`config.mk`:
```
export PLATFORM = ihp-sg13g2
export DESIGN_NAME = gmii_rx_deframer
export DESIGN_NICKNAME = d
export VERILOG_FILES = /design/src/rtl/eth_pkg.sv /design/src/rtl/crc32_d8.sv /design/src/rtl/gmii_rx_deframer.sv
export SDC_FILE = /design/constraint.sdc
export NUM_CORES = 1
export LEC_CHECK = 0
export ABC_AREA = 1
export BUFFER_PORTS_ARGS = -buffer_cell sg13g2_buf_2
export CAP_MARGIN = 20
export CORE_ASPECT_RATIO = 2
export CORE_MARGIN = 20
export CORE_UTILIZATION = 40
export CTS_CLUSTER_SIZE = 5
export DETAILED_ROUTE_END_ITERATION = 6
export PLACE_DENSITY = 0.71
export SETUP_SLACK_MARGIN = 0.1
export SYNTH_ARGS = -nofsm -noshare
export SYNTH_HDL_FRONTEND = slang
export SYNTH_SLANG_ARGS = --single-unit
```
`constraint.sdc`:
```
create_clock -name sys_clk -period 11.5 [get_ports sys_clk]
set_input_delay 2.3 -clock sys_clk [delete_from_list [all_inputs] [get_ports sys_clk]]
set_output_delay 2.3 -clock sys_clk [all_outputs]
set_load 0.005 [all_outputs]
```
`src/rtl/eth_pkg.sv`:
```
// Shared Ethernet constants and the GMII receive FSM encoding.
package eth_pkg;

    localparam logic [7:0]  PREAMBLE_BYTE = 8'h55;
    localparam logic [7:0]  SFD_BYTE      = 8'hD5;

    localparam logic [31:0] CRC_POLY      = 32'h04C11DB7;
    localparam logic [31:0] CRC_INIT      = 32'hFFFFFFFF;
    localparam logic [31:0] CRC_RESIDUE   = 32'hDEBB20E3;

    typedef enum logic [1:0] {
        ST_IDLE     = 2'd0,
        ST_PREAMBLE = 2'd1,
        ST_DATA     = 2'd2,
        ST_DROP     = 2'd3
    } rx_state_t;

    // The serial CRC shifts LSB-first, so it needs the polynomial bit-reversed.
    function automatic logic [31:0] bit_rev32(input logic [31:0] v);
        logic [31:0] r;
        for (int i = 0; i < 32; i++) begin
            r[i] = v[31-i];
        end
        return r;
    endfunction

endpackage

```
`src/rtl/crc32_d8.sv`:
```
// Combinational CRC-32 (reflected) update for one byte, data bits taken LSB-first.
module crc32_d8
    import eth_pkg::*;
(
    input  logic [31:0] crc_in,
    input  logic [7:0]  data,
    output logic [31:0] crc_out
);

    logic [31:0] poly_refl;
    logic [31:0] c;

    assign poly_refl = bit_rev32(CRC_POLY);

    always_comb begin
        c = crc_in;
        for (int i = 0; i < 8; i++) begin
            if (c[0] ^ data[i]) begin
                c = (c >> 1) ^ poly_refl;
            end else begin
                c = c >> 1;
            end
        end
        crc_out = c;
    end

endmodule

```
`src/rtl/gmii_rx_deframer.sv`:
```
// GMII receive front end: strips preamble/SFD, checks and removes FCS,
// frames the byte stream with sof/eof/good/len and keeps receive statistics.
//
// state    | meaning
// ---------+------------------------------------------------------------
// IDLE     | between frames, waiting for dv with a preamble byte
// PREAMBLE | counting 0x55 bytes, waiting for the SFD
// DATA     | frame body: CRC, byte count, 5-deep delay line; dv low flushes
// DROP     | bad start seen, discard until dv drops
module gmii_rx_deframer
    import eth_pkg::*;
#(
    parameter int MIN_LEN      = 60,
    parameter int MAX_LEN      = 1514,
    parameter int MIN_PREAMBLE = 1
) (
    input  logic        sys_clk,
    input  logic        sys_rst,
    input  logic [7:0]  gmii_rxd,
    input  logic        gmii_rx_dv,
    output logic [7:0]  rx_data,
    output logic        rx_valid,
    output logic        rx_sof,
    output logic        rx_eof,
    output logic        rx_good,
    output logic [10:0] rx_len,
    output logic [31:0] stat_frames_ok,
    output logic [31:0] stat_crc_err,
    output logic [31:0] stat_len_err,
    output logic [31:0] stat_pre_err
);

    rx_state_t   state, state_nxt;
    logic [7:0]  rxd_q;
    logic        dv_q;
    logic [2:0]  pre_cnt;
    logic [31:0] crc_q, crc_nxt;
    logic [11:0] byte_cnt;
    logic [7:0]  dl [0:4];

    logic        pre_load, pre_inc, start, take, flush, pre_err;
    logic [11:0] len12;
    logic [10:0] len_sat;
    logic        len_bad, crc_ok, line_full;

    crc32_d8 u_crc (
        .crc_in  (crc_q),
        .data    (rxd_q),
        .crc_out (crc_nxt)
    );

    // Data length is everything received minus the 4 FCS bytes still in the delay line.
    assign len12     = byte_cnt - 12'd4;
    assign len_sat   = (len12 > 12'd2047) ? 11'h7FF : len12[10:0];
    assign len_bad   = (byte_cnt < 12'd5) || (int'(len12) < MIN_LEN) || (int'(len12) > MAX_LEN);
    assign crc_ok    = (crc_q == CRC_RESIDUE);
    assign line_full = (byte_cnt >= 12'd5);

    always_ff @(posedge sys_clk or posedge sys_rst) begin
        if (sys_rst) begin
            state <= ST_IDLE;
        end else begin
            state <= state_nxt;
        end
    end

    always_comb begin
        state_nxt = state;
        pre_load  = 1'b0;
        pre_inc   = 1'b0;
        start     = 1'b0;
        take      = 1'b0;
        flush     = 1'b0;
        pre_err   = 1'b0;
        case (state)
            ST_IDLE: begin
                if (dv_q) begin
                    if (rxd_q == PREAMBLE_BYTE) begin
                        state_nxt = ST_PREAMBLE;
                        pre_load  = 1'b1;
                    end else begin
                        state_nxt = ST_DROP;
                        pre_err   = 1'b1;
                    end
                end
            end
            ST_PREAMBLE: begin
                if (!dv_q) begin
                    state_nxt = ST_IDLE;
                end else if (rxd_q == PREAMBLE_BYTE) begin
                    pre_inc = 1'b1;
                end else if (rxd_q == SFD_BYTE && int'(pre_cnt) >= MIN_PREAMBLE) begin
                    state_nxt = ST_DATA;
                    start     = 1'b1;
                end else begin
                    state_nxt = ST_DROP;
                    pre_err   = 1'b1;
                end
            end
            ST_DATA: begin
                if (dv_q) begin
                    take = 1'b1;
                end else begin
                    flush     = 1'b1;
                    state_nxt = ST_IDLE;
                end
            end
            ST_DROP: begin
                if (!dv_q) begin
                    state_nxt = ST_IDLE;
                end
            end
            default: state_nxt = ST_IDLE;
        endcase
    end

    always_ff @(posedge sys_clk or posedge sys_rst) begin
        if (sys_rst) begin
            rxd_q          <= 8'h00;
            dv_q           <= 1'b0;
            pre_cnt        <= 3'd0;
            crc_q          <= CRC_INIT;
            byte_cnt       <= 12'd0;
            for (int i = 0; i < 5; i++) begin
                dl[i] <= 8'h00;
            end
            rx_data        <= 8'h00;
            rx_valid       <= 1'b0;
            rx_sof         <= 1'b0;
            rx_eof         <= 1'b0;
            rx_good        <= 1'b0;
            rx_len         <= 11'd0;
            stat_frames_ok <= 32'd0;
            stat_crc_err   <= 32'd0;
            stat_len_err   <= 32'd0;
            stat_pre_err   <= 32'd0;
        end else begin
            rxd_q    <= gmii_rxd;
            dv_q     <= gmii_rx_dv;
            rx_data  <= 8'h00;
            rx_valid <= 1'b0;
            rx_sof   <= 1'b0;
            rx_eof   <= 1'b0;
            rx_good  <= 1'b0;
            rx_len   <= 11'd0;

            if (pre_load) begin
                pre_cnt <= 3'd1;
            end else if (pre_inc && pre_cnt != 3'd7) begin
                pre_cnt <= pre_cnt + 3'd1;
            end

            if (start) begin
                crc_q    <= CRC_INIT;
                byte_cnt <= 12'd0;
            end

            if (take) begin
                crc_q <= crc_nxt;
                if (byte_cnt != 12'hFFF) begin
                    byte_cnt <= byte_cnt + 12'd1;
                end
                dl[0] <= rxd_q;
                for (int i = 1; i < 5; i++) begin
                    dl[i] <= dl[i-1];
                end
                // A new byte proves the oldest one is not FCS, so it can leave.
                if (line_full) begin
                    rx_data  <= dl[4];
                    rx_valid <= 1'b1;
                    rx_sof   <= (byte_cnt == 12'd5);
                end
            end

            if (flush) begin
                if (line_full) begin
                    rx_data  <= dl[4];
                    rx_valid <= 1'b1;
                    rx_sof   <= (byte_cnt == 12'd5);
                    rx_eof   <= 1'b1;
                    rx_good  <= !len_bad && crc_ok;
                    rx_len   <= len_sat;
                end
                if (len_bad) begin
                    stat_len_err <= stat_len_err + 32'd1;
                end else if (!crc_ok) begin
                    stat_crc_err <= stat_crc_err + 32'd1;
                end else begin
                    stat_frames_ok <= stat_frames_ok + 32'd1;
                end
            end

            if (pre_err) begin
                stat_pre_err <= stat_pre_err + 32'd1;
            end
        end
    end

endmodule

```
==> impl_metrics.tcl, run 1 <==
set metrics [dict create \
    rsz0062_at_grt "no" \
    syn_area_per_cell_um2 18.4 \
    max-cap-violations 0 \
    drive_above_1_share_pct 18.5 \
    clk_latency_ns 0.28 \
    drv_slew 0 \
    drt-metal2-wl_mm 22.2 \
    grt_max_degree 9 \
    grt_overflow 0 \
    synth_warnings 1 \
    vias 8498 \
    cts_sinks 249 \
    tns_ns 0 \
    syn2layout_area_growth_pct 22.8 \
    hpwl_mm 30.4 \
    min_from "dl[4]" \
    outcome "complete, no violations" \
    port_buffers 161 \
    cp_top_family "buffers and inverters" \
    post_cts_resized 0 \
    critical_path.max_fanout 8 \
    cpMaxStageDelayCell "buf_1" \
    relSlewSlack_pct 78.1 \
    fin_crit_sh_pct 35.8 \
    grt_pass1_wl_mm 60.1 \
    vias_per_cell 6.11 \
    irDropWorstVdd_mv 4.82 \
    io_pins 162 \
    path_clk_slew_ns 0.02 \
    netlist_instances 1121 \
    r2r_start "stat_pre_err[1]" \
    synthFlopType "dfrbpq_1" \
    min_path_cells 1 \
    wl_per_cell_um 28.4 \
    wl_metal4_mm 1.82 \
    setup_viol_count_final 0 \
    ant_nets 0 \
    tightest_slew_ns 0.548 \
    critPathRequiredTime_ns 11.59 \
    timing.critical_path.buf_inv 10 \
    fin_crit_ns 4.11 \
    r2r_slack_ns 8.82 \
    worstHoldEndpoint "rx_data[4]" \
    endpoint_kind "async pin" \
    drt_iter0_drc 394 \
    postCtsSetupBuffers 0 \
    metal3WireLength_mm 15.4 \
    worst_ep_arrival_time_ns 4.21 \
    grt_usage_pct 7.17 \
    tap_cells 0 \
    antenna_found_initial 0 \
    p_leak_nw 1790 \
    hp-class "reg -> reg" \
    finish.utilization_pct 49.8 \
    drcViolationCount 0 \
    die-area_um2 72500 \
    cp_cell_sequence "buf_2, inv_1, buf_1, buf_1, buf_1, buf_1, buf_1, buf_1, buf_1, buf_1" \
    hold_viol 0 \
    synthesis.nets 1132 \
    place_ws_ns 7.08 \
    slowest_delay_ns 0.25 \
    firstDrtPassIters 5 \
    cp-start-kind "input port" \
    ys_ff_latch 249 \
    crit_cells 10 \
    drt_wl_total_mm 39.5 \
    synth_top_area_share_pct 59.1 \
    synth_top_cell_by_area "dfrbpq_1" \
    netlist_area_um2 20600 \
    drv_fanout 0 \
    cts-htree-levels 3 \
    start_util_pct 40.5 \
    setup_ws_ns 7.39 \
    numCtsBuffers 59 \
    nets 1397 \
    rr_worst_depth 12 \
    synth_top_cells_by_area "dfrbpq_1, xnor2_1, nand2_1" \
    placementRows 84 \
    reg2reg_to "stat_pre_err[31]" \
    layout_common_cells "dfrbpq_1, buf_2, inv_1" \
    die_w_um 201 \
    cts_tree "done" \
    layout_commonest_cell "dfrbpq_1" \
    setup.worst_path.class "in -> async" \
    grt_pass1_vias 8344 \
    diodes 0 \
    skew_ns 0.00949 \
    place.gp.congestion 0.476 \
    timing.fmax_mhz 243 \
    clock_path_buffers 3 \
    power.density_nw_per_um2 119 \
    cts_hold_buf 0 \
    root_buffer "buf_16" \
    ys_seq_area_share_pct 59.1 \
    crit_top_cell "buf_1" \
    synth_cell_type_count 29 \
    fill_cells 2789 \
    core_um2 50900 \
    die-height_um 361 \
]
## worst max-delay path by stage
| stage | start | end | slack, ns |
|---|---|---|---|
| finish | sys_rst | rx_valid | 7.39 |
| detailed placement | sys_rst | rx_data[3] | 7.08 |
| global placement | sys_rst | rx_valid | 7.17 |
| floorplan | sys_rst | byte_cnt[0] | 4.78 |
| global route | sys_rst | dl[3] | 7.24 |
| CTS | sys_rst | dl[3] | 7.40 |
## flip-flops by register name, indices dropped and copies added, names as in the netlist
| name | count |
|---|---|
| byte_cnt | 12 |
| crc_q | 32 |
| dl | 40 |
| dv_q | 1 |
| pre_cnt | 3 |
| rx_data | 8 |
| rx_eof | 1 |
| rx_good | 1 |
| rx_len | 11 |
| rx_sof | 1 |
| rx_valid | 1 |
| rxd_q | 8 |
| stat_crc_err | 32 |
| stat_frames_ok | 32 |
| stat_len_err | 32 |
| stat_pre_err | 32 |
| state | 2 |
## final cells by class
class | instances | area [µm²] | share of cell area (%)
Timing Repair Buffer | 233 | 1980 | 7.83
Clock buffer | 65 | 2950 | 11.6
Multi-Input combinational cell | 703 | 7430 | 29.3
Clock inverter | 1 | 5.44 | 0.0215
Inverter | 140 | 762 | 3.01
Sequential cell | 249 | 12200 | 48.2
## where the power goes
part	internal [mW]	switching (mW)	total [mW]
Clock	0.818	0.310	1.13
Combinational	0.186	0.267	0.453
Sequential	1.37	0.0702	1.44
Total	2.37	0.648	3.02
## through the flow
stage	cells	area (µm²)	power, mW	hold slack (ns)
2_1_floorplan	1121	20600	1.78	0.256
3_3_place_gp	1325	22400	1.88	0.264
3_5_place_dp	1325	22400	1.89	0.268
4_1_cts	1391	25300	3.03	0.267
5_1_grt	1391	25300	3.12	0.278
6_report	1391	25300	3.02	0.271
## cells in the mapped netlist (4+ instances only)
| master | number |
|---|---|
| nand3_1 | 36 |
| xor2_1 | 44 |
| nand2_2 | 5 |
| mux2_1 | 27 |
| xnor2_1 | 125 |
| buf_1 | 24 |
| nor2_2 | 11 |
| nor2_1 | 86 |
| nand2b_1 | 11 |
| o21ai_1 | 81 |
| nand2_1 | 110 |
| nor3_1 | 24 |
| nor2b_1 | 21 |
| inv_1 | 140 |
| a21oi_1 | 59 |
| dfrbpq_1 | 249 |
| nand4_1 | 23 |
| a21o_1 | 5 |
| buf_4 | 4 |
| nor3_2 | 13 |
| a22oi_1 | 5 |
| nor4_1 | 9 |
## kinds of logic after synthesis
group                  Yosys count  share of synthesized area, %
flip-flops                     249                          59.1
buffers and inverters          169                          4.86
multiplexers                    27                          2.37
XOR/XNOR                       169                          11.9
AND/OR/NAND/NOR                356                          15.0
AO/OA/AOI/OAI                  151                          6.80
## per-layer routing
metal   part of all wire, %  GRT usage, %  up-vias
Metal1                    -             -     4382
Metal3                   39          9.72      237
Metal2                   56          19.5     3879
Metal5                    0             0        -
Metal4                  4.6         0.393        0
Note: power is estimated with default switching activity, not from simulation.
==> run 2, diff against run 1 <==
--- a/config.mk
+++ b/config.mk
@@ -5,7 +5,7 @@
 export SDC_FILE = /design/constraint.sdc
 export NUM_CORES = 1
 export LEC_CHECK = 0
-export ABC_AREA = 1
+export ABC_AREA = 0
 export BUFFER_PORTS_ARGS = -buffer_cell sg13g2_buf_2
 export CAP_MARGIN = 20
 export CORE_ASPECT_RATIO = 2
@@ -13,7 +13,7 @@
 export CORE_UTILIZATION = 40
 export CTS_CLUSTER_SIZE = 5
 export DETAILED_ROUTE_END_ITERATION = 6
-export PLACE_DENSITY = 0.71
+export PLACE_DENSITY = 0.73
 export SETUP_SLACK_MARGIN = 0.1
 export SYNTH_ARGS = -nofsm -noshare
 export SYNTH_HDL_FRONTEND = slang
==> constraint.sdc (replaced) <==
create_clock -name sys_clk -period 3.3 [get_ports sys_clk]
set_input_delay 0.66 -clock sys_clk [delete_from_list [all_inputs] [get_ports sys_clk]]
set_output_delay 0.66 -clock sys_clk [all_outputs]
set_load 0.005 [all_outputs]
==> impl_metrics.tcl, run 2 <==
set metrics [dict create \
    fin_crit_sh_pct 65.2 \
    critical_path.max_fanout 8 \
    synth_cell_type_count 36 \
    ant_nets 0 \
    fin_crit_ns 2.15 \
    drive_above_1_share_pct 19.0 \
    start_util_pct 40.9 \
    top_register "dl" \
    tightest_slew_ns 0.505 \
    drv_fanout 0 \
    syn_area_per_cell_um2 20.4 \
    largest_reg_flops 40 \
    post_cts_resized 0 \
    wl_per_cell_um 30.7 \
    relSlewSlack_pct 79.9 \
    dp.cells 1215 \
    vias 8281 \
    worst_ep_arrival_time_ns 2.30 \
    diodes 0 \
    max-cap-violations 0 \
    drt_wl_total_mm 39.3 \
    clk_latency_ns 0.28 \
    outcome "complete, no violations" \
    die_w_um 202 \
    post-synth-top-count-cell "dfrbpq_1" \
    endpoint_kind "register" \
    synth_top_area_share_pct 58.1 \
    grt_overflow 0 \
    io_pins 162 \
    synth_warnings 1 \
    cp-start-kind "register" \
    die-area_um2 73500 \
    syn2layout_area_growth_pct 21.0 \
    grt_pass1_wl_mm 61.2 \
    synthTopCellsByCount "dfrbpq_1, xnor2_1, nand3_1" \
    tap_cells 0 \
    cts_sinks 249 \
    layout_common_cells "dfrbpq_1, buf_2, xnor2_1" \
    ys_ff_latch 249 \
    timing.fmax_mhz 465 \
    root_buffer "buf_16" \
    numCtsBuffers 59 \
    grt_max_degree 9 \
    grt_usage_pct 7.18 \
    netlist_instances 1030 \
    nets 1287 \
    vias_per_cell 6.46 \
    grt_pass1_vias 8443 \
    place_ws_ns 1.20 \
    synthesis.nets 1041 \
    netlist_area_um2 21000 \
    postCtsSetupBuffers 0 \
    setup_ws_ns 1.15 \
    irDropWorstVdd_mv 8.74 \
    cts_tree "done" \
    firstDrtPassIters 4 \
    tns_ns 0 \
    path_clk_slew_ns 0.02 \
    layout_commonest_cell "dfrbpq_1" \
    rsz0062_at_grt "no" \
    hp-class "reg -> reg" \
    placementRows 84 \
    drv_slew 0 \
    port_buffers 161 \
    setup_viol_count_final 0 \
    ys_seq_area_share_pct 58.1 \
    placed_area_um2 22400 \
    cts_hold_buf 0 \
    design_area_um2 25400 \
    setup.worst_path.class "reg -> reg" \
    power.density_nw_per_um2 416 \
    die-height_um 364 \
    p_leak_nw 1840 \
    drcViolationCount 0 \
    hpwl_mm 29.9 \
    antenna_found_initial 0 \
    drt_iter0_drc 514 \
    synthFlopType "dfrbpq_1" \
    power_mw 10.6 \
    skew_ns 0.00708 \
    critPathRequiredTime_ns 3.44 \
    hold_viol 0 \
    core_um2 51400 \
    clock_path_buffers 3 \
    synth_top_cells_by_area "dfrbpq_1, xnor2_1, xor2_1" \
    place.gp.congestion 0.561 \
    cts-htree-levels 3 \
    fin_cells 1281 \
    synth_top_cell_by_area "dfrbpq_1" \
]
run 2: cell types whose count changed in the layout (fill, tap and decap cells not counted), moves of 12 or more:
cell     change
inv_1      -103
nand2_1     -63
nor2_1      -55
nand3_1     +50
a21oi_1     -46
o21ai_1     -34
xnor2_1     +30
and2_1      +28
nand4_1     +28
buf_1       +18
nor2b_1     -14
mux2_1      +12
run 2: area by class of cell:
cell class                 instances  area, µm²
inverter                          38        209
timing repair buffer             252       2120
fill                            2730      26000
clock buffer                      65       2950
sequential                       249      12200
multi-input combinational        676       7910
clock inverter                     1       5.44
run 2: where the power goes:
part / switching (mW) / internal (mW) / total [mW]
combinational: 0.859 / 0.763 / 1.62
clock: 1.09 / 2.85 / 3.94
sequential: 0.245 / 4.75 / 4.99
total: 2.19 / 8.36 / 10.6
run 2: cells by family (layout without fill, tap and decap cells):
family                    after synthesis  after routing  share of synthesized area (%)
DFF                                   249            249                           58.1
xor gates and xnor gates              209            209                           14.5
muxes                                  39             39                           3.37
buffers and inverters                 105            356                           4.19
and+or+nand+nor                       360            360                           16.8
AOI/OAI and AO/OA                      68             68                           3.08
run 2: final timing paths:
| path | start | end | slack, ns | depth (start not counted) |
|---|---|---|---|---|
| worst min register to register | dl[0] | rx_data[0] | 0.27 | 1 |
| min in group asynchronous | sys_rst | stat_frames_ok[24] | 0.82 | 3 |
| max in group asynchronous | sys_rst | stat_len_err[29] | 1.69 | 6 |
| worst min-delay path | dl[0] | rx_data[0] | 0.27 | 1 |
| worst max-delay path | byte_cnt[2] | stat_crc_err[12] | 1.15 | 9 |
| worst max register to register | byte_cnt[2] | stat_crc_err[12] | 1.15 | 9 |
run 2: through the flow:
stage,hold WS [ns],util (%)
2_1_floorplan,0.255,-
3_3_place_gp,0.263,43.7
3_5_place_dp,0.261,43.7
4_1_cts,0.264,49.4
5_1_grt,0.273,49.4
6_report,0.268,49.4
run 2: routing by layer:
layer,up-vias,part of all wire (%),global-route usage [%],routed length (µm)
Metal2,3865,57,19.8,22400
Metal4,0,2.9,0.114,1150
Metal1,4222,-,-,-
Metal3,194,40,9.93,15800
Metal5,-,0,0,0
run 2: critical path: stages (launching register included):
cell and delay, ns:
dfrbpq_1 0.21, buf_1 0.17, nor4_2 0.25, a21oi_2 0.12, or4_1 0.27, or4_2 0.31
buf_1 0.16, buf_1 0.18, nor4_1 0.22, xnor2_1 0.13
==> run 3, diff against run 2 <==
--- a/config.mk
+++ b/config.mk
@@ -13,7 +13,7 @@
 export CORE_UTILIZATION = 40
 export CTS_CLUSTER_SIZE = 5
 export DETAILED_ROUTE_END_ITERATION = 6
-export PLACE_DENSITY = 0.73
+export PLACE_DENSITY = 0.71
 export SETUP_SLACK_MARGIN = 0.1
 export SYNTH_ARGS = -nofsm -noshare
 export SYNTH_HDL_FRONTEND = slang
==> constraint.sdc (replaced) <==
create_clock -name sys_clk -period 2 [get_ports sys_clk]
set_input_delay 0.4 -clock sys_clk [delete_from_list [all_inputs] [get_ports sys_clk]]
set_output_delay 0.4 -clock sys_clk [all_outputs]
set_load 0.005 [all_outputs]
==> impl_metrics.tcl, run 3 (synthesis results as in run 2) <==
set metrics [dict create \
    outcome "complete, no violations" \
    clk_latency_ns 0.28 \
    tightest_slew_ns 0.347 \
    grt_usage_pct 7.03 \
    largest_reg_flops 40 \
    finish.utilization_pct 50.2 \
    critical_path.max_fanout 8 \
    firstDrtPassIters 4 \
    setup.worst_path.class "reg -> reg" \
    ant_nets 0 \
    nets 1327 \
    syn2layout_area_growth_pct 22.7 \
    wl_per_cell_um 29.6 \
    drv_fanout 0 \
    fin_crit_ns 1.80 \
    cts-htree-levels 3 \
    cp-start-kind "register" \
    p_leak_nw 1810 \
    fin_crit_sh_pct 90.1 \
    root_buffer "buf_16" \
    relSlewSlack_pct 86.2 \
    clock_path_buffers 3 \
    irDropWorstVdd_mv 6.71 \
    place.gp.congestion 0.560 \
    max-cap-violations 0 \
    drt_iter0_drc 460 \
    rsz0062_at_grt "yes" \
    vias_per_cell 6.35 \
    timing.fmax_mhz 555 \
    drt_wl_total_mm 39.2 \
    io_pins 162 \
    setup_viol_count_final 0 \
    grt_pass1_vias 8357 \
    drive_above_1_share_pct 19.5 \
    tap_cells 0 \
    cts_sinks 249 \
    die_w_um 202 \
    hpwl_mm 29.9 \
    power.density_nw_per_um2 678 \
    drv_slew 0 \
    drcViolationCount 0 \
    skew_ns 0.00920 \
    grt_overflow 0 \
    port_buffers 161 \
    grt_pass1_wl_mm 60.2 \
    hold_viol 0 \
    numCtsBuffers 59 \
    worst_ep_arrival_time_ns 1.95 \
    endpoint_kind "register" \
    hp-class "in -> reg" \
    top_register "dl" \
    antenna_found_initial 0 \
    grt_max_degree 9 \
    vias 8390 \
    start_util_pct 40.9 \
    diodes 0 \
    layout_commonest_cell "dfrbpq_1" \
    cts_hold_buf 0 \
    layout_common_cells "dfrbpq_1, buf_2, xnor2_1" \
    die-area_um2 73500 \
    path_clk_slew_ns 0.02 \
    core_um2 51400 \
    critPathRequiredTime_ns 2.15 \
    tns_ns 0 \
    cts_tree "done" \
    die-height_um 364 \
    placementRows 84 \
]
## run 3: changes by cell type in the layout (fill, tap and decap cells not counted), sizes merged
cell,delta
buf,+40
## run 3: final timing paths
path | startpoint | to | slack [ns] | cells past startpoint
max in group asynchronous | sys_rst | dl[24] | 1.03 | 5
max reg2reg | byte_cnt[4] | stat_frames_ok[9] | 0.20 | 9
min in group asynchronous | sys_rst | rx_good | 0.51 | 3
max | byte_cnt[4] | stat_frames_ok[9] | 0.20 | 9
min reg2reg | dl[1] | rx_data[1] | 0.26 | 1
min | gmii_rxd[7] | rxd_q[7] | 0.22 | 1
## run 3: where the power goes
part | internal [mW] | switching, mW
registers | 7.83 | 0.406
clock network | 4.70 | 1.77
logic | 1.32 | 1.42
total | 13.9 | 3.59
## run 3: timing repair
action	4_1_cts	5_1_grt
resized for setup	1	6
setup endpoints to repair	1	21
pin swaps	0	7
setup buffers	0	9
## run 3: critical path: stages (launching register included)
cell	delay, ns
dfrbpq_1	0.23
or4_1	0.27
o21ai_1	0.17
a221oi_1	0.11
buf_2	0.14
nor4_2	0.24
buf_8	0.14
buf_2	0.12
nand4_1	0.14
xnor2_1	0.11
## run 3: layer usage
layer,global-route usage (%),vias to the layer above,wire length [µm]
Metal2,19.6,3868,22200
Metal5,0,-,0
Metal3,9.63,202,15500
Metal4,0.114,0,1450
Metal1,-,4320,-
## run 3: final cells by class
cell class,count,area [µm²]
clock buffer,65,2950
clock inverter,1,5.44
fill,2772,25600
inverter,38,212
multi-input combinational,676,7940
sequential,249,12200
timing repair buffer,292,2450
## run 3: per-stage QoR
step | cells | power, mW | hold WS (ns) | cell area (µm²) | worst slack (ns)
2_1_floorplan | 1030 | 10.2 | 0.255 | 21000 | 0.297
3_3_place_gp | 1246 | 10.9 | 0.263 | 22700 | 0.140
3_5_place_dp | 1246 | 11.0 | 0.261 | 22700 | 0.100
4_1_cts | 1312 | 17.5 | 0.158 | 25600 | 0.136
5_1_grt | 1321 | 18.0 | 0.155 | 25800 | 0.0819
6_report | 1321 | 17.5 | 0.216 | 25800 | 0.198
